`src/rtl/lfsr_burst_arbiter_if.sv`:
```
// Request/grant bus between the two random-number consumers and the shared
// LFSR burst arbiter.
interface lfsr_burst_arbiter_if #(
    parameter int LEN_W = 4
);
    logic             req0;
    logic             req1;
    logic [LEN_W-1:0] len0;
    logic [LEN_W-1:0] len1;
    logic [1:0]       gnt;
    logic             rnd_valid;
    logic [3:0]       rnd_data;
    logic             busy;
    logic             done;

    // The consumers drive requests and lengths and watch the burst outputs.
    modport master (
        output req0, req1, len0, len1,
        input  gnt, rnd_valid, rnd_data, busy, done
    );

    modport slave (
        input  req0, req1, len0, len1,
        output gnt, rnd_valid, rnd_data, busy, done
    );
endinterface

```
`src/rtl/lfsr_burst_arbiter.sv`:
```
// Round-robin arbiter that lends one 4-bit LFSR to two requesters, one burst
// of N generator steps at a time, with a one-cycle done pulse per burst.
module lfsr_burst_arbiter #(
    parameter logic [3:0] SEED  = 4'b1000,
    parameter int         LEN_W = 4
) (
    input  logic                 clk,
    input  logic                 aset,
    lfsr_burst_arbiter_if.slave  bus
);

    typedef enum logic [1:0] {
        IDLE = 2'd0,
        RUN  = 2'd1,
        DONE = 2'd2
    } state_t;

    state_t           state_q, state_d;
    logic [3:0]       lfsr_q, lfsr_d;
    logic [LEN_W-1:0] cnt_q, cnt_d;
    logic [1:0]       gnt_q, gnt_d;
    logic             favour1_q, favour1_d;

    logic             pick1;
    logic [LEN_W-1:0] grant_len;

    // Requester 1 wins when it is the only one asking, or both ask and it is
    // the round-robin favourite.
    assign pick1     = bus.req1 & (~bus.req0 | favour1_q);
    assign grant_len = pick1 ? bus.len1 : bus.len0;

    always_ff @(posedge clk or posedge aset) begin
        if (aset) begin
            state_q   <= IDLE;
            lfsr_q    <= SEED;
            cnt_q     <= '0;
            gnt_q     <= 2'b00;
            favour1_q <= 1'b0;
        end else begin
            state_q   <= state_d;
            lfsr_q    <= lfsr_d;
            cnt_q     <= cnt_d;
            gnt_q     <= gnt_d;
            favour1_q <= favour1_d;
        end
    end

    always_comb begin
        state_d   = state_q;
        lfsr_d    = lfsr_q;
        cnt_d     = cnt_q;
        gnt_d     = gnt_q;
        favour1_d = favour1_q;

        unique case (state_q)
            IDLE: begin
                gnt_d = 2'b00;
                if (bus.req0 || bus.req1) begin
                    gnt_d     = pick1 ? 2'b10 : 2'b01;
                    cnt_d     = grant_len;
                    favour1_d = ~pick1;
                    // A zero-length burst skips straight to the done pulse.
                    state_d   = (grant_len == '0) ? DONE : RUN;
                end
            end

            RUN: begin
                lfsr_d = {lfsr_q[3] ^ lfsr_q[2], lfsr_q[3:1]};
                cnt_d  = cnt_q - LEN_W'(1);
                if (cnt_q == LEN_W'(1)) begin
                    state_d = DONE;
                end
            end

            DONE: begin
                gnt_d   = 2'b00;
                state_d = IDLE;
            end

            default: begin
                gnt_d   = 2'b00;
                state_d = IDLE;
            end
        endcase
    end

    assign bus.gnt       = gnt_q;
    assign bus.rnd_data  = lfsr_q;
    assign bus.rnd_valid = (state_q == RUN);
    assign bus.done      = (state_q == DONE);
    assign bus.busy      = (state_q != IDLE);

endmodule

```
`src/flat_wrapper.sv`:
```
// flat-port wrapper written by rule: the top's interface ports become plain ports
module lfsr_burst_arbiter_flat 
#(
    parameter logic [3:0] SEED  = 4'b1000,
    parameter int         LEN_W = 4
)
  (clk, aset, bus_req0, bus_req1, bus_len0, bus_len1, bus_gnt, bus_rnd_valid, bus_rnd_data, bus_busy, bus_done);
  lfsr_burst_arbiter_if #(.LEN_W(LEN_W)) bus_i ();
  input  logic clk;
  input  logic aset;
  input wire logic [$bits(bus_i.req0)-1:0] bus_req0;
  input wire logic [$bits(bus_i.req1)-1:0] bus_req1;
  input wire logic [$bits(bus_i.len0)-1:0] bus_len0;
  input wire logic [$bits(bus_i.len1)-1:0] bus_len1;
  output wire logic [$bits(bus_i.gnt)-1:0] bus_gnt;
  output wire logic [$bits(bus_i.rnd_valid)-1:0] bus_rnd_valid;
  output wire logic [$bits(bus_i.rnd_data)-1:0] bus_rnd_data;
  output wire logic [$bits(bus_i.busy)-1:0] bus_busy;
  output wire logic [$bits(bus_i.done)-1:0] bus_done;
  assign bus_i.req0 = bus_req0;
  assign bus_i.req1 = bus_req1;
  assign bus_i.len0 = bus_len0;
  assign bus_i.len1 = bus_len1;
  assign bus_gnt = bus_i.gnt;
  assign bus_rnd_valid = bus_i.rnd_valid;
  assign bus_rnd_data = bus_i.rnd_data;
  assign bus_busy = bus_i.busy;
  assign bus_done = bus_i.done;
  lfsr_burst_arbiter #(.SEED(SEED), .LEN_W(LEN_W)) u_core (.clk(clk), .aset(aset), .bus(bus_i));
endmodule
```
`config.mk`:
```
export PLATFORM = asap7
export DESIGN_NAME = lfsr_burst_arbiter_flat
export DESIGN_NICKNAME = d
export VERILOG_FILES = /design/src/rtl/lfsr_burst_arbiter_if.sv /design/src/rtl/lfsr_burst_arbiter.sv /design/src/flat_wrapper.sv
export SDC_FILE = /design/constraint.sdc
export NUM_CORES = 1
export LEC_CHECK = 0
export BUFFER_PORTS_ARGS = -buffer_cell BUFx3_ASAP7_75t_R
export CAP_MARGIN = 20
export CORE_MARGIN = 1
export CORE_UTILIZATION = 50
export CORNER = BC
export DETAILED_ROUTE_END_ITERATION = 10
export PLACE_DENSITY = 0.74
export SLEW_MARGIN = 25
export SYNTH_ARGS = -nofsm -noshare
export SYNTH_HDL_FRONTEND = slang
export SYNTH_SLANG_ARGS = --single-unit
```
`constraint.sdc`:
```
# times in ps, capacitances in fF
create_clock -name clk -period 180 [get_ports clk]
set_input_delay 9 -clock clk [delete_from_list [all_inputs] [get_ports clk]]
set_output_delay 9 -clock clk [all_outputs]
set_load 1 [all_outputs]
```
`asap7_excerpts/config.mk`:
```
# Excerpt of asap7/config.mk
# A value set with ?= is a default, which the design's own settings replace.
export DONT_USE_CELLS          = *x1p*_ASAP7* *xp*_ASAP7*
export DONT_USE_CELLS          += SDF* ICG*
export MIN_ROUTING_LAYER       ?= M2
export MIN_CLK_ROUTING_LAYER   ?= M4
export MAX_ROUTING_LAYER       ?= M7
```
`asap7_excerpts/tech.lef`:
```
# Excerpt of asap7/lef/asap7_tech_1x_201209.lef
LAYER M1
  TYPE ROUTING ;
  DIRECTION VERTICAL ;
  PITCH 0.036 ;
  WIDTH 0.018 ;
END M1
LAYER M2
  TYPE ROUTING ;
  DIRECTION HORIZONTAL ;
  WIDTH 0.018 ;
  PITCH 0.045 0.036 ;
END M2
LAYER M3
  TYPE ROUTING ;
  DIRECTION VERTICAL ;
  PITCH 0.036 ;
  WIDTH 0.018 ;
END M3
LAYER M4
  TYPE ROUTING ;
  DIRECTION HORIZONTAL ;
  PITCH 0.048 ;
  WIDTH 0.024 ;
END M4
LAYER M5
  TYPE ROUTING ;
  DIRECTION VERTICAL ;
  PITCH 0.048 ;
  WIDTH 0.024 ;
END M5
LAYER M6
  TYPE ROUTING ;
  DIRECTION HORIZONTAL ;
  PITCH 0.064 ;
  WIDTH 0.032 ;
END M6
LAYER M7
  TYPE ROUTING ;
  DIRECTION VERTICAL ;
  PITCH 0.064 ;
  WIDTH 0.032 ;
  TYPE ROUTING ;
  DIRECTION VERTICAL ;
END M7
# Excerpt of asap7/lef/asap7sc7p5t_28_R_1x_220121a.lef
SITE asap7sc7p5t
  CLASS CORE ;
  SIZE 0.054 BY 0.270 ;
END asap7sc7p5t
```
`asap7_excerpts/setRC.tcl`:
```
# Excerpt of asap7/setRC.tcl
# Resistance in kohm and capacitance in fF, per um of wire. Final timing uses extracted values instead.
set_layer_rc -layer M2 -resistance 4.62311E-02 -capacitance 1.84542E-01
set_layer_rc -layer M3 -resistance 3.63251E-02 -capacitance 1.53955E-01
set_layer_rc -layer M4 -resistance 2.03083E-02 -capacitance 1.89434E-01
set_layer_rc -layer M5 -resistance 1.93005E-02 -capacitance 1.71593E-01
set_layer_rc -layer M6 -resistance 1.18619E-02 -capacitance 1.76146E-01
set_layer_rc -layer M7 -resistance 1.25311E-02 -capacitance 1.47030E-01
set_wire_rc -signal -resistance 3.23151E-02 -capacitance 1.73323E-01
set_wire_rc -clock -resistance 5.13971E-02 -capacitance 1.44549E-01
```
`asap7_excerpts/cells.lib`:
```
/* Parts of the Liberty data used for synthesis and timing (excerpt, values as in the source).
   Cells: for some kinds of gate, the type with the most instances after synthesis (run 1). Some
   cells of the worst setup path after synthesis (run 1) are included. Delay tables are given for
   some arcs of that path, cut to the rows and columns near its slews and loads. Where several
   tables fit an arc's edges, the slowest sets its delay; tables that set no delay on this path are
   left out. Units and nominal conditions, the same in each file, are given once. Everything else is
   left out. */
/* asap7/lib/NLDM/asap7sc7p5t_AO_RVT_FF_nldm_211120.lib.gz */
library (asap7sc7p5t_AO_RVT_FF_nldm_211120) {
  delay_model : table_lookup;
  capacitive_load_unit (1,ff);
  leakage_power_unit : "1pW";
  time_unit : "1ps";
  voltage_unit : "1V";
  nom_temperature : 0;
  nom_voltage : 0.77;
  operating_conditions (PVT_0P77V_0C) {
    process : 1;
    temperature : 0;
    voltage : 0.77;
  }
  lu_table_template (delay_template_7x7_x1) {
    variable_1 : input_net_transition;
    variable_2 : total_output_net_capacitance;
  }
  cell (AO21x1_ASAP7_75t_R) {
    area : 0.08748;
    leakage_power () {
      value : 82.0151;
    }
    pin (Y) {
      direction : output;
      function : "(A1 * A2) + (B)";
      timing () {
        related_pin : "B";
        timing_sense : positive_unate;
        timing_type : combinational;
        when : "(!A1 * A2)";
        cell_rise (delay_template_7x7_x1) {
          index_1 ("5, 10, 20, 40");
          index_2 ("0.72, 1.44, 2.88");
          values ( \
            "10.343, 12.4777, 16.3956", \
            "11.8318, 13.9384, 17.8686", \
            "13.9533, 16.1035, 20.0729", \
            "16.7949, 18.9545, 22.9151" \
          );
        }
      }
    }
    pin (A1) {
      direction : input;
      capacitance : 0.620008;
    }
    pin (A2) {
      direction : input;
      capacitance : 0.634173;
    }
    pin (B) {
      direction : input;
      capacitance : 0.634463;
    }
  }
  cell (AO32x2_ASAP7_75t_R) {
    area : 0.13122;
    pin (Y) {
      direction : output;
      function : "(A1 * A2 * A3) + (B1 * B2)";
      timing () {
        related_pin : "B1";
        timing_sense : positive_unate;
        timing_type : combinational;
        when : "(A1 * A2 * !A3 * B2)";
        cell_rise (delay_template_7x7_x1) {
          index_1 ("5, 10");
          index_2 ("1.44, 2.88");
          values ( \
            "20.9609, 24.0668", \
            "22.4405, 25.5606" \
          );
        }
      }
    }
    pin (A1) {
      direction : input;
      capacitance : 0.561922;
    }
    pin (A2) {
      direction : input;
      capacitance : 0.469544;
    }
    pin (A3) {
      direction : input;
      capacitance : 0.517215;
    }
    pin (B1) {
      direction : input;
      capacitance : 0.487359;
    }
    pin (B2) {
      direction : input;
      capacitance : 0.443631;
    }
  }
  cell (AOI21x1_ASAP7_75t_R) {
    area : 0.11664;
    pin (Y) {
      direction : output;
      function : "(!A1 * !B) + (!A2 * !B)";
      timing () {
        related_pin : "B";
        timing_sense : negative_unate;
        timing_type : combinational;
        when : "(A1 * !A2)";
        cell_rise (delay_template_7x7_x1) {
          index_1 ("5, 10");
          index_2 ("1.44, 2.88");
          values ( \
            "9.47029, 13.229", \
            "10.9626, 14.6989" \
          );
        }
      }
    }
    pin (A1) {
      direction : input;
      capacitance : 1.23979;
    }
    pin (A2) {
      direction : input;
      capacitance : 1.08977;
    }
    pin (B) {
      direction : input;
      capacitance : 1.24162;
    }
  }
}
/* asap7/lib/NLDM/asap7sc7p5t_INVBUF_RVT_FF_nldm_220122.lib.gz */
library (asap7sc7p5t_INVBUF_RVT_FF_nldm_211120) {
  lu_table_template (delay_template_7x7_x1) {
    variable_1 : input_net_transition;
    variable_2 : total_output_net_capacitance;
  }
  cell (BUFx6f_ASAP7_75t_R) {
    area : 0.1458;
    pin (Y) {
      direction : output;
      function : "A";
      timing () {
        related_pin : "A";
        timing_sense : positive_unate;
        timing_type : combinational;
        cell_fall (delay_template_7x7_x1) {
          index_1 ("10, 20");
          index_2 ("2.88, 5.76, 11.52");
          values ( \
            "13.3651, 14.9841, 17.745", \
            "16.4406, 18.0847, 20.795" \
          );
        }
      }
    }
    pin (A) {
      direction : input;
      capacitance : 1.33316;
    }
  }
  cell (INVx1_ASAP7_75t_R) {
    area : 0.04374;
    leakage_power () {
      value : 32.6162;
    }
    pin (Y) {
      direction : output;
      function : "!A";
    }
    pin (A) {
      direction : input;
      capacitance : 0.683716;
    }
  }
}
/* asap7/lib/NLDM/asap7sc7p5t_OA_RVT_FF_nldm_211120.lib.gz */
library (asap7sc7p5t_OA_RVT_FF_nldm_211120) {
  lu_table_template (delay_template_7x7_x1) {
    variable_1 : input_net_transition;
    variable_2 : total_output_net_capacitance;
  }
  cell (OA211x2_ASAP7_75t_R) {
    area : 0.11664;
    pin (Y) {
      direction : output;
      function : "(A1 * B * C) + (A2 * B * C)";
      timing () {
        related_pin : "C";
        timing_sense : positive_unate;
        timing_type : combinational;
        when : "(A1 * A2 * B)";
        cell_fall (delay_template_7x7_x1) {
          index_1 ("20, 40");
          index_2 ("1.44, 2.88");
          values ( \
            "31.9513, 34.8739", \
            "39.046, 41.9706" \
          );
        }
      }
    }
    pin (A1) {
      direction : input;
      capacitance : 0.541166;
    }
    pin (A2) {
      direction : input;
      capacitance : 0.570419;
    }
    pin (B) {
      direction : input;
      capacitance : 0.437017;
    }
    pin (C) {
      direction : input;
      capacitance : 0.447261;
    }
  }
}
/* asap7/lib/NLDM/asap7sc7p5t_SIMPLE_RVT_FF_nldm_211120.lib.gz */
library (asap7sc7p5t_SIMPLE_RVT_FF_nldm_250407) {
  cell (AND3x1_ASAP7_75t_R) {
    area : 0.08748;
    cell_leakage_power : 64.4823;
    leakage_power () {
      value : 64.4823;
    }
    pin (Y) {
      direction : output;
      function : "(A * B * C)";
    }
    pin (A) {
      direction : input;
      capacitance : 0.653322;
    }
    pin (B) {
      direction : input;
      capacitance : 0.612447;
    }
    pin (C) {
      direction : input;
      capacitance : 0.645417;
    }
  }
  cell (NAND2x1_ASAP7_75t_R) {
    area : 0.08748;
    cell_leakage_power : 73.0228;
    leakage_power () {
      value : 73.0228;
    }
    pin (Y) {
      direction : output;
      function : "(!A) + (!B)";
    }
    pin (A) {
      direction : input;
      capacitance : 1.07898;
    }
    pin (B) {
      direction : input;
      capacitance : 1.08055;
    }
  }
}
/* asap7/lib/NLDM/asap7sc7p5t_SEQ_RVT_FF_nldm_220123.lib */
library (asap7sc7p5t_SEQ_RVT_FF_nldm_220123) {
  lu_table_template (delay_template_7x7) {
    variable_1 : input_net_transition;
    variable_2 : total_output_net_capacitance;
  }
  cell (DFFASRHQNx1_ASAP7_75t_R) {
    area : 0.37908;
    leakage_power () {
      value : 190.671;
    }
    pin (QN) {
      direction : output;
      function : "IQN";
      timing () {
        related_pin : "CLK";
        timing_sense : non_unate;
        timing_type : rising_edge;
        cell_fall (delay_template_7x7) {
          index_1 ("5, 10");
          index_2 ("2.88, 5.76");
          values ( \
            "46.7566, 56.3899", \
            "48.2945, 57.9249" \
          );
        }
      }
    }
    pin (CLK) {
      direction : input;
      capacitance : 0.503152;
    }
    pin (D) {
      direction : input;
      capacitance : 0.623429;
    }
    pin (RESETN) {
      direction : input;
      capacitance : 0.802909;
    }
    pin (SETN) {
      direction : input;
      capacitance : 1.16446;
    }
    ff (IQN,IQNN) {
      clear : "!SETN";
      clocked_on : "CLK";
      next_state : "!D";
      preset : "!RESETN";
    }
  }
}
```
=== After elaboration in Yosys (flattened, before gate mapping) ===
Index checks and enable logic that the tools add are counted.

* Register bits after elaboration: 13
* Bits in writable memories: 0
* Memories kept: 0
* Memory bits (read-only): 0
* Bits in latches: 0

* Mux-type cells: 10
* $lt $le $gt $ge: 0
* Divide/modulo/power cells: 0
* $mul: 0
* Reduce and logical (&&, ||, !) cells: 8
* Shift operators: 0
* Eq/ne operators: 5
* $add $sub $neg: 1
* Bitwise gates (word level): 5

{| class="wikitable"
|+ Operator list
! kind !! number
|-
| $mux 2 || 5
|-
| $mux 4 || 2
|-
| $pmux 2 s2 || 2
|-
| $pmux 4 s2 || 1
|-
| $reduce_and 2->1 || 3
|-
| $eq 4x1->1 const B || 1
|-
| $logic_not 4->1 || 1
|-
| $ne 2x1->1 const B || 2
|-
| $reduce_bool 2->1 || 2
|-
| $sub 4x1->4 const B || 1
|-
| $eq 2x1->1 const B || 1
|-
| $eq 2x2->1 const B || 1
|-
| $logic_not 2->1 || 1
|-
| $not 1->1 || 2
|-
| $and 1x1->1 || 1
|-
| $logic_or 1x1->1 || 1
|-
| $or 1x1->1 || 1
|-
| $xor 1x1->1 || 1
|}

=== Logic depth before layout (Yosys ltp) ===
Gate-level depths: netlist (run 1).

* Word-level depth: 8
* Mapped depth: 6
* Gate-level depth less buffers: 5

=== Worst setup path before layout (run 1) ===
OpenSTA, ideal clock, no wires.

* Path kind: register to register
* Start: reg u_core.state_q[0]
* End: reg u_core.cnt_q[3]
* Stages on the path, launching flop included: 6
* Required time: 165.2 ps
* Library setup time: 14.8 ps
* Setup slack: 21.4 ps
* Arrival: 143.7 ps
* Path buffers: 1
* Cell sequence: DFFASRHQNx1 > OA211x2 > BUFx6f > AOI21x1 > AO21x1 > AO32x2

* Cells in the longest elaborated chain, start to end: 3
* Elaborated cells between the ends (all ways): 6
* Classes of those cells: 2 x eq/ne; 1 x mux; 3 x reduce/logical

{| class="wikitable"
|+ RTL lines
! what !! line !! RTL
|-
| from (decl) || lfsr_burst_arbiter.sv:18 || <nowiki>state_t state_q, state_d;</nowiki>
|-
| from (signal assigned) || lfsr_burst_arbiter.sv:40 || <nowiki>state_q <= state_d;</nowiki>
|-
| $logic_not 2->1 or $eq 2x1->1 (tied branches) || lfsr_burst_arbiter.sv:55 || <nowiki>unique case (state_q)</nowiki>
|-
| $ne 2x1->1 (no source line) or $reduce_bool 2->1 (tied branches) || -- ||
|-
| $reduce_and 2->1 (no source line) || -- ||
|-
| to (signal assigned) || lfsr_burst_arbiter.sv:42 || <nowiki>cnt_q <= cnt_d;</nowiki>
|-
| to (decl) || lfsr_burst_arbiter.sv:20 || <nowiki>logic [LEN_W-1:0] cnt_q, cnt_d;</nowiki>
|}

Parallel ways exist; a longest one is shown, timed or not.
A chain may end at the register's enable or synchronous reset.

=== Final worst setup path (run 1) ===
* Start: reg u_core.state_q[0]
* End: out bus_rnd_valid

* Cells in the longest elaborated chain, start to end: 1

{| class="wikitable"
|+ RTL lines
! what !! line !! RTL
|-
| $eq 2x1->1 || lfsr_burst_arbiter.sv:89 || <nowiki>assign bus.rnd_valid = (state_q == RUN);</nowiki>
|-
| to (decl) || flat_wrapper.sv:16 || <nowiki>output wire logic [$bits(bus_i.rnd_valid)-1:0] bus_rnd_valid;</nowiki>
|}

No other way between the ends.

=== The excerpt's cells in the synthesized netlist (run 1) ===
{| class="wikitable"
|+ Cells by type
! cell !! number !! total area (µm²)
|-
| DFFASRHQNx1 || 13 || 4.928
|-
| INVx1 || 13 || 0.569
|-
| AO21x1 || 9 || 0.787
|-
| AND3x1 || 6 || 0.525
|-
| NAND2x1 || 6 || 0.525
|-
| AOI21x1 || 4 || 0.467
|-
| BUFx6f || 3 || 0.437
|-
| OA211x2 || 2 || 0.233
|-
| AO32x2 || 1 || 0.131
|-
| other types (16) || 27 || 2.945
|-
| total || 84 || 11.547
|}

=== Cell delays on the worst setup path before layout (run 1) ===
OpenSTA, ideal clock, no wires.

* Path kind: register to register
* Launch clock arrival: 0.0 ps

{| class="wikitable"
|+ Arc by arc
! cell !! pins !! edge in and out !! input slew (ps) !! load capacitance (fF) !! cell delay (ps) !! arrival at the output (ps)
|-
| DFFASRHQNx1 || CLK -> QN || rise -> fall || 0.0 || 3.76 || 48.1 || 48.1
|-
| OA211x2 || C -> Y || fall -> fall || 31.0 || 1.33 || 35.6 || 83.8
|-
| BUFx6f || A -> Y || fall -> fall || 11.1 || 4.47 || 14.6 || 98.4
|-
| AOI21x1 || B -> Y || fall -> rise || 7.2 || 2.36 || 12.5 || 110.9
|-
| AO21x1 || B -> Y || rise -> rise || 19.3 || 0.49 || 13.1 || 124.0
|-
| AO32x2 || B1 -> Y || rise -> rise || 6.8 || 0.62 || 19.7 || 143.7
|}

* Arrival: 143.7 ps
* Required time: 165.2 ps
* Setup slack: 21.4 ps

==> results of run 1 <==
==> registers in the layout, summed over array words and instances (netlist names) <==
signal,count
u_core.bus.gnt,2
u_core.cnt_q,4
u_core.favour1_q,1
u_core.state_q,2
u_core.bus.rnd_data,4
==> power by group <==
part           leakage, nW  internal (mW)  total (mW)  switching (mW)
logic                 5.43          0.225       0.419           0.194
clock network        0.174         0.0295      0.0653          0.0357
registers             1.53          0.192       0.236          0.0442
==> kinds of logic (layout without fill, tap and decap cells) <==
kind of cell | after synthesis | in the layout | share of synthesized area [%]
AOI/OAI and AO/OA | 29 | 29 | 28.3
and+or+nand+nor | 21 | 21 | 16.7
buffers and inverters | 19 | 44 | 10.6
DFF | 13 | 13 | 42.7
other | 1 | 13 | 0.379
xor gates and xnor gates | 1 | 1 | 1.39
==> synthesized netlist by cell type (2+ instances only) <==
master | number | area (µm²)
AND2x2 | 2 | 0.175
AND3x1 | 6 | 0.525
AO21x1 | 9 | 0.787
AO221x1 | 3 | 0.437
AO32x1 | 3 | 0.350
AOI21x1 | 4 | 0.467
BUFx6f | 3 | 0.437
DFFASRHQNx1 | 13 | 4.93
INVx1 | 13 | 0.569
NAND2x1 | 6 | 0.525
OA211x2 | 2 | 0.233
OA21x2 | 5 | 0.510
OR2x2 | 2 | 0.175
OR4x1 | 2 | 0.204
==> placed cells by master, fill, tap and decap left out <==
cell	count
OR2x2	2
OR3x1	1
AO21x1	9
AOI21x1	4
AO32x1	3
AND3x1	6
AO32x2	1
DFFASRHQNx1	13
AOI211x1	1
NAND2x1	6
AND2x2	2
OA21x2	5
OR4x1	2
INVx2	1
AO221x1	3
TIEHIx1	13
AO222x2	1
BUFx2	6
INVx4	1
NOR2x1	1
XNOR2x2	1
OA211x2	2
INVx1	13
NAND2x2	1
BUFx3	23
==> area by class of cell <==
cell class / instances / area (µm²) / share of cell area, %
Inverter: 15 / 0.714 / 4.76
Tap cell: 34 / 0.991 / 6.61
Timing Repair Buffer: 25 / 2.16 / 14.4
Clock buffer: 4 / 0.292 / 1.94
Sequential cell: 13 / 4.93 / 32.8
Tie cell: 13 / 0.569 / 3.79
Multi-Input combinational cell: 51 / 5.35 / 35.7
==> per-stage QoR <==
step           power, mW  worst slack (ps)  cell area [µm²]
3_3_place_gp       0.653              23.1             14.6
3_5_place_dp       0.658              21.4             14.6
5_1_grt            0.748              5.04             15.0
6_report           0.721              11.0             15.0
4_1_cts            0.724              11.0             15.0
2_1_floorplan      0.573              21.4             12.1
==> worst min path at each step <==
stage                                    end  slack (ps)  cells after the start
3_3_place_gp     u_core.cnt_q[2]$_DFFE_PP0P_          27                      2
2_1_floorplan  u_core.bus.gnt[0]$_DFFE_PP0N_          12                      1
3_5_place_dp     u_core.cnt_q[3]$_DFFE_PP0P_          28                      2
6_report         u_core.cnt_q[3]$_DFFE_PP0P_           5                      3
4_1_cts          u_core.cnt_q[1]$_DFFE_PP0P_           5                      3
5_1_grt          u_core.cnt_q[1]$_DFFE_PP0P_           5                      3
==> critical path, delay by kind of cell (launching register included) <==
| kind | cells | cell delay [ps] |
|---|---|---|
| DFF | 1 | 54 |
| and+or+nand+nor | 1 | 30 |
| buffers and inverters | 3 | 44 |
==> what timing repair did <==
action | 4_1_cts | 5_1_grt
resized for setup | 0 | 0
setup buffers | 0 | 0
hold buffers | 2 | 0
endpoints found under the hold margin | 13 | 0
setup endpoints to repair | 0 | 0
==> metal layers <==
metal | vias up | wire (µm)
M3 | 64 | 112
M4 | 17 | 20
M6 | 0 | 0
M2 | 466 | 78
M5 | 0 | 15
M1 | 352 | -
M7 | - | 0
==> qor.csv, run 1 <==
metric,value,unit
R2R Path Start,u_core.state_q[0]$_DFFE_PP0P_,
Setup crit end kind,primary output,
pin count of the biggest net entering global routing,14,
Initial Utilization,52.9,%
area added between synthesis and finish,29.9,%
initial drt markers,27,
Fill cells,130,
RePlAce Congestion,0.507,
cells after synthesis,84,
via count,899,
register area share after synthesis,42.7,%
vias in the first global route,854,
Pleak,7.14,nW
core area,21.8,µm²
max incr delay on CP,54,ps
DRC Markers,0,
TritonCTS clock tree,built,
Die Width,6.81,µm
gr usage total,6.88,%
global-route wire length before repair,375,µm
H-tree lvl count,1,
ANT cells,0,
critical setup path kind,flip-flop to primary output,
final setup violation count,0,
flop2flop setup slack,17,ps
TritonCTS Buffers,3,
Mapped Area,11.5,µm²
post-route setup TNS,0,ps
post-layout min period,169,ps
CP required,171,ps
top_reg_cell synth,DFFASRHQNx1,
final worst-path cycle share,93.9,%
ANT nets after route,0,
Finished Core Util,68.8,%
M2 layer usage reported by global route,13.0,%
"Cell Count, Final, Fillers Out",155,
synth unique cells,25,
Die ar.,46.3,µm²
worst rel slew slack,74.8,%
Reg2Reg Depth,4,
Hold Fails Final Rpt,0,
Worst Hold Slack,4.68,ps
I/O pin total,21,
Slew Limit Fails,0,
Clock Latency Late Sink,31,ps
Critical Path Start Type,flip-flop,
# clock sinks,13,
Final #Nets,134,
Worst Skew,2.04,ps
routed wire length,227,µm
power per cell area,48000,mW/mm²
share of layout cells above drive strength 1,38.0,%
HPWL after DPL,183,µm
slowest cell on the critical path,DFFASRHQNx1,
Via density,5.80,
Worst EP arrival,160,ps
critical-path maximum fanout,9,
YS warnings,1,
1st-pass router iterations,2,
grt ovf,0,
Worst Setup SP,u_core.state_q[0]$_DFFE_PP0P_,
routed len/inst,1.46,µm
max frequency,5920,MHz
M4 usage,2.96,%
max cap viols,0,
row cnt,17,
DP Cell Count,149,
status,"finished, final reports clean",
clock buffer depth,2,
timing endpoint of the critical path,bus_rnd_valid,
unrepaired setup endpoints after global routing,false,
grt peak-use layer,M3,
Slew @ Worst Pin,80.7,ps
clock root cell,BUFx2,
VDD IR max,0.0153,V
register clock-pin slew on the reported worst setup and hold paths,18,ps
Avg Synthesized Cell Area,0.137,µm²
Crit Reg-Reg Endpoint,u_core.cnt_q[3]$_DFFE_PP0P_,
Seq cells post-synth,13,
routing usage on M3,14.0,%
post-synthesis async set-or-reset flop share,100,%
worst-path cell chain,INVx2 -> NAND2x1 -> INVx4 -> BUFx3,
Worst Hold Class,input pin to asynchronous set/reset pin,
I/O Buffers,20,
Chip Height,6.81,µm
Note: power is estimated with default switching activity, not from simulation.
==> run 2, diff against run 1 <==
- CELL_PAD_IN_SITES_DETAIL_PLACEMENT: unset -> 0
- CELL_PAD_IN_SITES_GLOBAL_PLACEMENT: unset -> 1
- CORE_UTILIZATION: 50 -> 43
- CTS_BUF_LIST: unset -> BUFx4_ASAP7_75t_R BUFx8_ASAP7_75t_R
- PLACE_DENSITY: 0.74 -> 0.8
==> run 2 against run 1 <==
The flow now finishes with violations (hold timing). Via count shrank 4.8%. First-iteration DRC count shrank 44%. Clock-buffer cell count shrank 1. Sequential power is essentially flat. Critical path type unchanged. Largest cell class unchanged.
==> qor.csv, run 2 (same netlist as run 1, synthesis figures left out) <==
metric,value,unit,change
Crit Reg-Reg Endpoint,u_core.cnt_q[3]$_DFFE_PP0P_,,
via count,856,,-4.8%
core area,24.9,µm²,+14%
Slew @ Worst Pin,80.2,ps,-0.541 ps
Hold Fails Final Rpt,6,,+6
I/O pin total,21,,unchanged
1st-pass router iterations,4,,+2
grt peak-use layer,M2,,
Fill cells,156,,+20%
gr usage total,5.90,%,-0.98 points
Clock Latency Late Sink,37,ps,+6 ps
final worst-path cycle share,95.2,%,+1.4 points
critical setup path kind,flip-flop to primary output,,
area added between synthesis and finish,30.8,%,
vias in the first global route,847,,-0.82%
I/O Buffers,20,,unchanged
post-route setup TNS,0,ps,unchanged
ANT cells,0,,unchanged
critical-path maximum fanout,13,,+4
routed len/inst,1.40,µm,-4.1%
Slew Limit Fails,0,,unchanged
initial drt markers,15,,-44%
final setup violation count,0,,unchanged
DP Area,14.5,µm²,-0.20%
post-layout min period,171,ps,+2.44 ps
M3 routed WL,102,µm,-8.9%
unrepaired setup endpoints after global routing,false,,
"commonest non-fill, non-tap cell in the layout",BUFx3,,
M4 usage,2.70,%,-0.25 points
DR WL M4,16,µm,-20%
post-route cell area,15.1,µm²,+0.68%
row cnt,18,,+1
DRC Markers,0,,unchanged
Worst Skew,1.67,ps,-0.367 ps
grt ovf,0,,unchanged
Setup crit end kind,primary output,,
worst rel slew slack,74.9,%,+0.17 points
max frequency,5830,MHz,-1.4%
CP required,171,ps,about the same
VDD IR max,0.0129,V,-16%
clock buffer depth,2,,unchanged
clock root cell,BUFx4,,
power per cell area,48300,mW/mm²,+0.54%
TritonCTS clock tree,built,,
Post-CTS Setup Inserts,0,,unchanged
routing usage on M3,10.8,%,-3.2 points
Die ar.,51.6,µm²,+11%
Reg2Reg Depth,4,,unchanged
pin count of the biggest net entering global routing,14,,unchanged
status,"finished, violations left",,
Chip Height,7.18,µm,+5.5%
Critical Path Start Type,flip-flop,,
Multi-input gate area,5.41,µm²,+1.1%
Pleak,7.23,nW,+1.3%
WL M2,92,µm,+18%
RePlAce Congestion,0.501,,-1.1%
H-tree lvl count,1,,unchanged
Worst Hold Slack,-0.442,ps,-5.12 ps
global-route wire length before repair,378,µm,+0.80%
Die Width,7.18,µm,+5.5%
Worst EP arrival,162,ps,+2 ps
Worst Hold Class,input pin to asynchronous set/reset pin,,
routed wire length,219,µm,-3.5%
violated checks,hold timing,,
ANT nets after route,0,,unchanged
TritonCTS Buffers,3,,unchanged
Final #Nets,133,,-0.75%
flop2flop setup slack,17,ps,about the same
M2 layer usage reported by global route,13.1,%,+0.046 points
# clock sinks,13,,unchanged
max cap viols,0,,unchanged
share of layout cells above drive strength 1,38.3,%,+0.32 points
most frequent cells in the layout,"22 x BUFx3, 13 x INVx1, 13 x DFFASRHQNx1, 13 x TIEHIx1, 9 x AO21x1",,
Via density,5.49,,-5.4%
R2R Path Start,u_core.state_q[0]$_DFFE_PP0P_,,
Seq. cell area,4.93,µm²,unchanged
HPWL after DPL,177,µm,-3.3%
register clock-pin slew on the reported worst setup and hold paths,14,ps,-4 ps
Initial Utilization,46.3,%,-6.6 points
==> run 2: changes by cell type in the layout (fill, tap and decap cells not counted), sizes merged <==
cell  delta
BUF      -2
INV      +1
==> run 2: timing repair <==
action / CTS / global route
setup endpoints to repair: 1 / 0
hold buffers: 2 / 0
endpoints found under the hold margin: 13 / 0
resized for setup: 1 / 0
==> run 2: where the power goes <==
| part | total, mW | internal [mW] | switching [mW] |
|---|---|---|---|
| registers | 0.238 | 0.192 | 0.0460 |
| clock network | 0.0797 | 0.0416 | 0.0381 |
| logic | 0.411 | 0.221 | 0.191 |
==> run 2: worst max-delay path by stage <==
| stage | from | endpoint | slack (ps) | cells after the start |
|---|---|---|---|---|
| global route | u_core.state_q[0]$_DFFE_PP0P_ | bus_rnd_valid | 2 | 4 |
| floorplan | u_core.state_q[0]$_DFFE_PP0P_ | u_core.cnt_q[3]$_DFFE_PP0P_ | 21 | 5 |
| CTS | u_core.state_q[0]$_DFFE_PP0P_ | bus_rnd_valid | 8 | 4 |
| global placement | u_core.state_q[0]$_DFFE_PP0P_ | u_core.cnt_q[3]$_DFFE_PP0P_ | 19 | 5 |
| finish | u_core.state_q[0]$_DFFE_PP0P_ | bus_rnd_valid | 9 | 4 |
| detailed placement | u_core.state_q[0]$_DFFE_PP0P_ | u_core.cnt_q[3]$_DFFE_PP0P_ | 16 | 5 |
==> run 2: routing by layer <==
layer / vias to the layer above / part of all wire [%]
M1: 350 / -
M2: 463 / 42
M3: 31 / 47
M4: 12 / 7.3
M5: 0 / 4.1
M6: 0 / 0
M7: - / 0
==> run 2: layout make-up <==
cell class	instances	share of cell area [%]
tie	13	3.76
sequential	13	32.6
clock buffer	3	2.03
timing repair buffer	24	13.7
tap	36	6.95
clock inverter	1	0.386
multi-input combinational	51	35.8
inverter	15	4.73
==> run 2: worst max-delay path, cell delays in order (launching register included) <==
cell and delay (ps):
DFFASRHQNx1 53, INVx2 25, NAND2x2 23, INVx4 8
BUFx3 14
==> run 2: metrics by stage <==
| step | std cells | util [%] | setup slack, ps | power (mW) |
|---|---|---|---|---|
| 2_1_floorplan | 96 | - | 21.4 | 0.573 |
| 3_3_place_gp | 150 | 58.3 | 18.6 | 0.648 |
| 3_5_place_dp | 150 | 58.3 | 16.0 | 0.650 |
| 4_1_cts | 156 | 60.6 | 8.41 | 0.735 |
| 5_1_grt | 156 | 60.6 | 2.31 | 0.762 |
| 6_report | 156 | 60.6 | 8.59 | 0.729 |
==> run 3, diff against run 2 <==
- RECOVER_POWER: unset -> 50
==> run 3 against run 2 <==
The flow now finishes without violations. Via count stayed put. Combinational power is 1% lower. Clock skew stayed put. Final area is 0.48% lower. Die area stayed put.
==> qor.csv, run 3 (same netlist as run 1, synthesis figures left out) <==
metric,value,unit,change
1st-pass router iterations,4,,unchanged
pin count of the biggest net entering global routing,14,,unchanged
core area,24.9,µm²,unchanged
Hold Fails Final Rpt,0,,-6
status,"finished, final reports clean",,
initial drt markers,15,,unchanged
Slew @ Worst Pin,80.2,ps,-0.00700 ps
Via density,5.49,,unchanged
routed wire length,219,µm,unchanged
HPWL after DPL,177,µm,unchanged
# clock sinks,13,,unchanged
Post-CTS Setup Inserts,0,,unchanged
post-route setup TNS,0,ps,unchanged
grt ovf,0,,unchanged
clock buffer depth,2,,unchanged
TritonCTS clock tree,built,,
clock root cell,BUFx4,,
Clock Latency Late Sink,37,ps,about the same
Critical Path Start Type,flip-flop,,
Final #Nets,133,,unchanged
"commonest non-fill, non-tap cell in the layout",BUFx3,,
VDD IR max,0.0127,V,-1.4%
max cap viols,0,,unchanged
row cnt,18,,unchanged
I/O pin total,21,,unchanged
Worst Hold Class,input pin to asynchronous set/reset pin,,
final worst-path cycle share,95.2,%,unchanged
Worst Skew,1.67,ps,unchanged
Reg2Reg Depth,4,,unchanged
Die ar.,51.6,µm²,unchanged
H-tree lvl count,1,,unchanged
Placement Setup Slack,16.0,ps,unchanged
Initial Utilization,46.3,%,unchanged
gr usage total,5.90,%,unchanged
Crit Reg-Reg Endpoint,u_core.cnt_q[3]$_DFFE_PP0P_,,
RePlAce Congestion,0.501,,unchanged
worst rel slew slack,74.9,%,about the same
max frequency,5830,MHz,unchanged
final worst slack,8.59,ps,unchanged
critical setup path kind,flip-flop to primary output,,
most frequent cells in the layout,"17 x BUFx3, 13 x INVx1, 13 x DFFASRHQNx1, 13 x TIEHIx1, 9 x AO21x1",,
via count,856,,unchanged
flop2flop setup slack,17,ps,about the same
R2R Path Start,u_core.state_q[0]$_DFFE_PP0P_,,
Setup crit end kind,primary output,,
vias in the first global route,847,,unchanged
Chip Height,7.18,µm,unchanged
routed len/inst,1.40,µm,unchanged
register clock-pin slew on the reported worst setup and hold paths,14,ps,about the same
I/O Buffers,20,,unchanged
ANT cells,0,,unchanged
DRC Markers,0,,unchanged
global-route wire length before repair,378,µm,unchanged
area added between synthesis and finish,30.2,%,
final setup violation count,0,,unchanged
post-layout min period,171,ps,unchanged
Die Width,7.18,µm,unchanged
ANT nets after route,0,,unchanged
TritonCTS Buffers,3,,unchanged
Finished Core Util,60.3,%,-0.29 points
share of layout cells above drive strength 1,38.3,%,unchanged
DP Area,14.5,µm²,unchanged
Slew Limit Fails,0,,unchanged
unrepaired setup endpoints after global routing,false,,
Pleak,7.10,nW,-1.8%
CP required,171,ps,about the same
post-route cell area,15.0,µm²,-0.48%
critical-path maximum fanout,13,,unchanged
power per cell area,48100,mW/mm²,-0.38%
Worst EP arrival,162,ps,about the same
[run 3: cell types whose count changed in the layout (fill, tap and decap cells not counted)]
| cell | change |
|---|---|
| BUFx3 | -5 |
| BUFx2 | +5 |
[run 3: critical path: stages, from the launching register on]
cell and delay (ps):
DFFASRHQNx1 53, INVx2 25, NAND2x2 23, INVx4 8, BUFx3 14
[run 3: worst max path at each step]
| stage | depth (start not counted) | slack (ps) | from | to |
|---|---|---|---|---|
| floorplan | 5 | 21 | u_core.state_q[0]$_DFFE_PP0P_ | u_core.cnt_q[3]$_DFFE_PP0P_ |
| global placement | 5 | 19 | u_core.state_q[0]$_DFFE_PP0P_ | u_core.cnt_q[3]$_DFFE_PP0P_ |
| detailed placement | 5 | 16 | u_core.state_q[0]$_DFFE_PP0P_ | u_core.cnt_q[3]$_DFFE_PP0P_ |
| CTS | 4 | 8 | u_core.state_q[0]$_DFFE_PP0P_ | bus_rnd_valid |
| global route | 4 | 2 | u_core.state_q[0]$_DFFE_PP0P_ | bus_rnd_valid |
| finish | 4 | 9 | u_core.state_q[0]$_DFFE_PP0P_ | bus_rnd_valid |
[run 3: per-stage QoR]
stage | total power, mW | hold slack, ps | std cells
2_1_floorplan | 0.573 | 12.0 | 96
3_3_place_gp | 0.648 | 27.3 | 150
3_5_place_dp | 0.650 | 27.8 | 150
4_1_cts | 0.735 | 0.481 | 156
5_1_grt | 0.755 | 1.27 | 156
6_report | 0.723 | 0.334 | 156
[run 3: final cells by class]
type / count / area [µm²]
Multi-Input combinational cell: 51 / 5.41
Fill cell: 159 / 9.90
Inverter: 15 / 0.714
Tap cell: 36 / 1.05
Clock inverter: 1 / 0.0583
Sequential cell: 13 / 4.93
Timing Repair Buffer: 24 / 2.00
Tie cell: 13 / 0.569
Clock buffer: 3 / 0.306
[run 3: routing by layer]
metal  up-vias  routed length (µm)  track usage [%]
M1         350                   -                -
M2         463                  92             13.1
M3          31                 102             10.8
M4          12                  16             2.70
M5           0                   9             2.60
M6           0                   0                0
M7           -                   0                0
[run 3: power by group]
part	switching, mW	leakage [nW]	internal, mW	total (mW)
registers	0.0460	1.53	0.192	0.238
logic	0.190	5.31	0.215	0.405
clock network	0.0381	0.261	0.0416	0.0797
total	0.274	7.10	0.449	0.723
[run 3: what timing repair did]
action                                 4_1_cts  5_1_grt
resized for setup                            1        0
setup endpoints to repair                    1        0
endpoints found under the hold margin       13        0
hold buffers                                 2        0
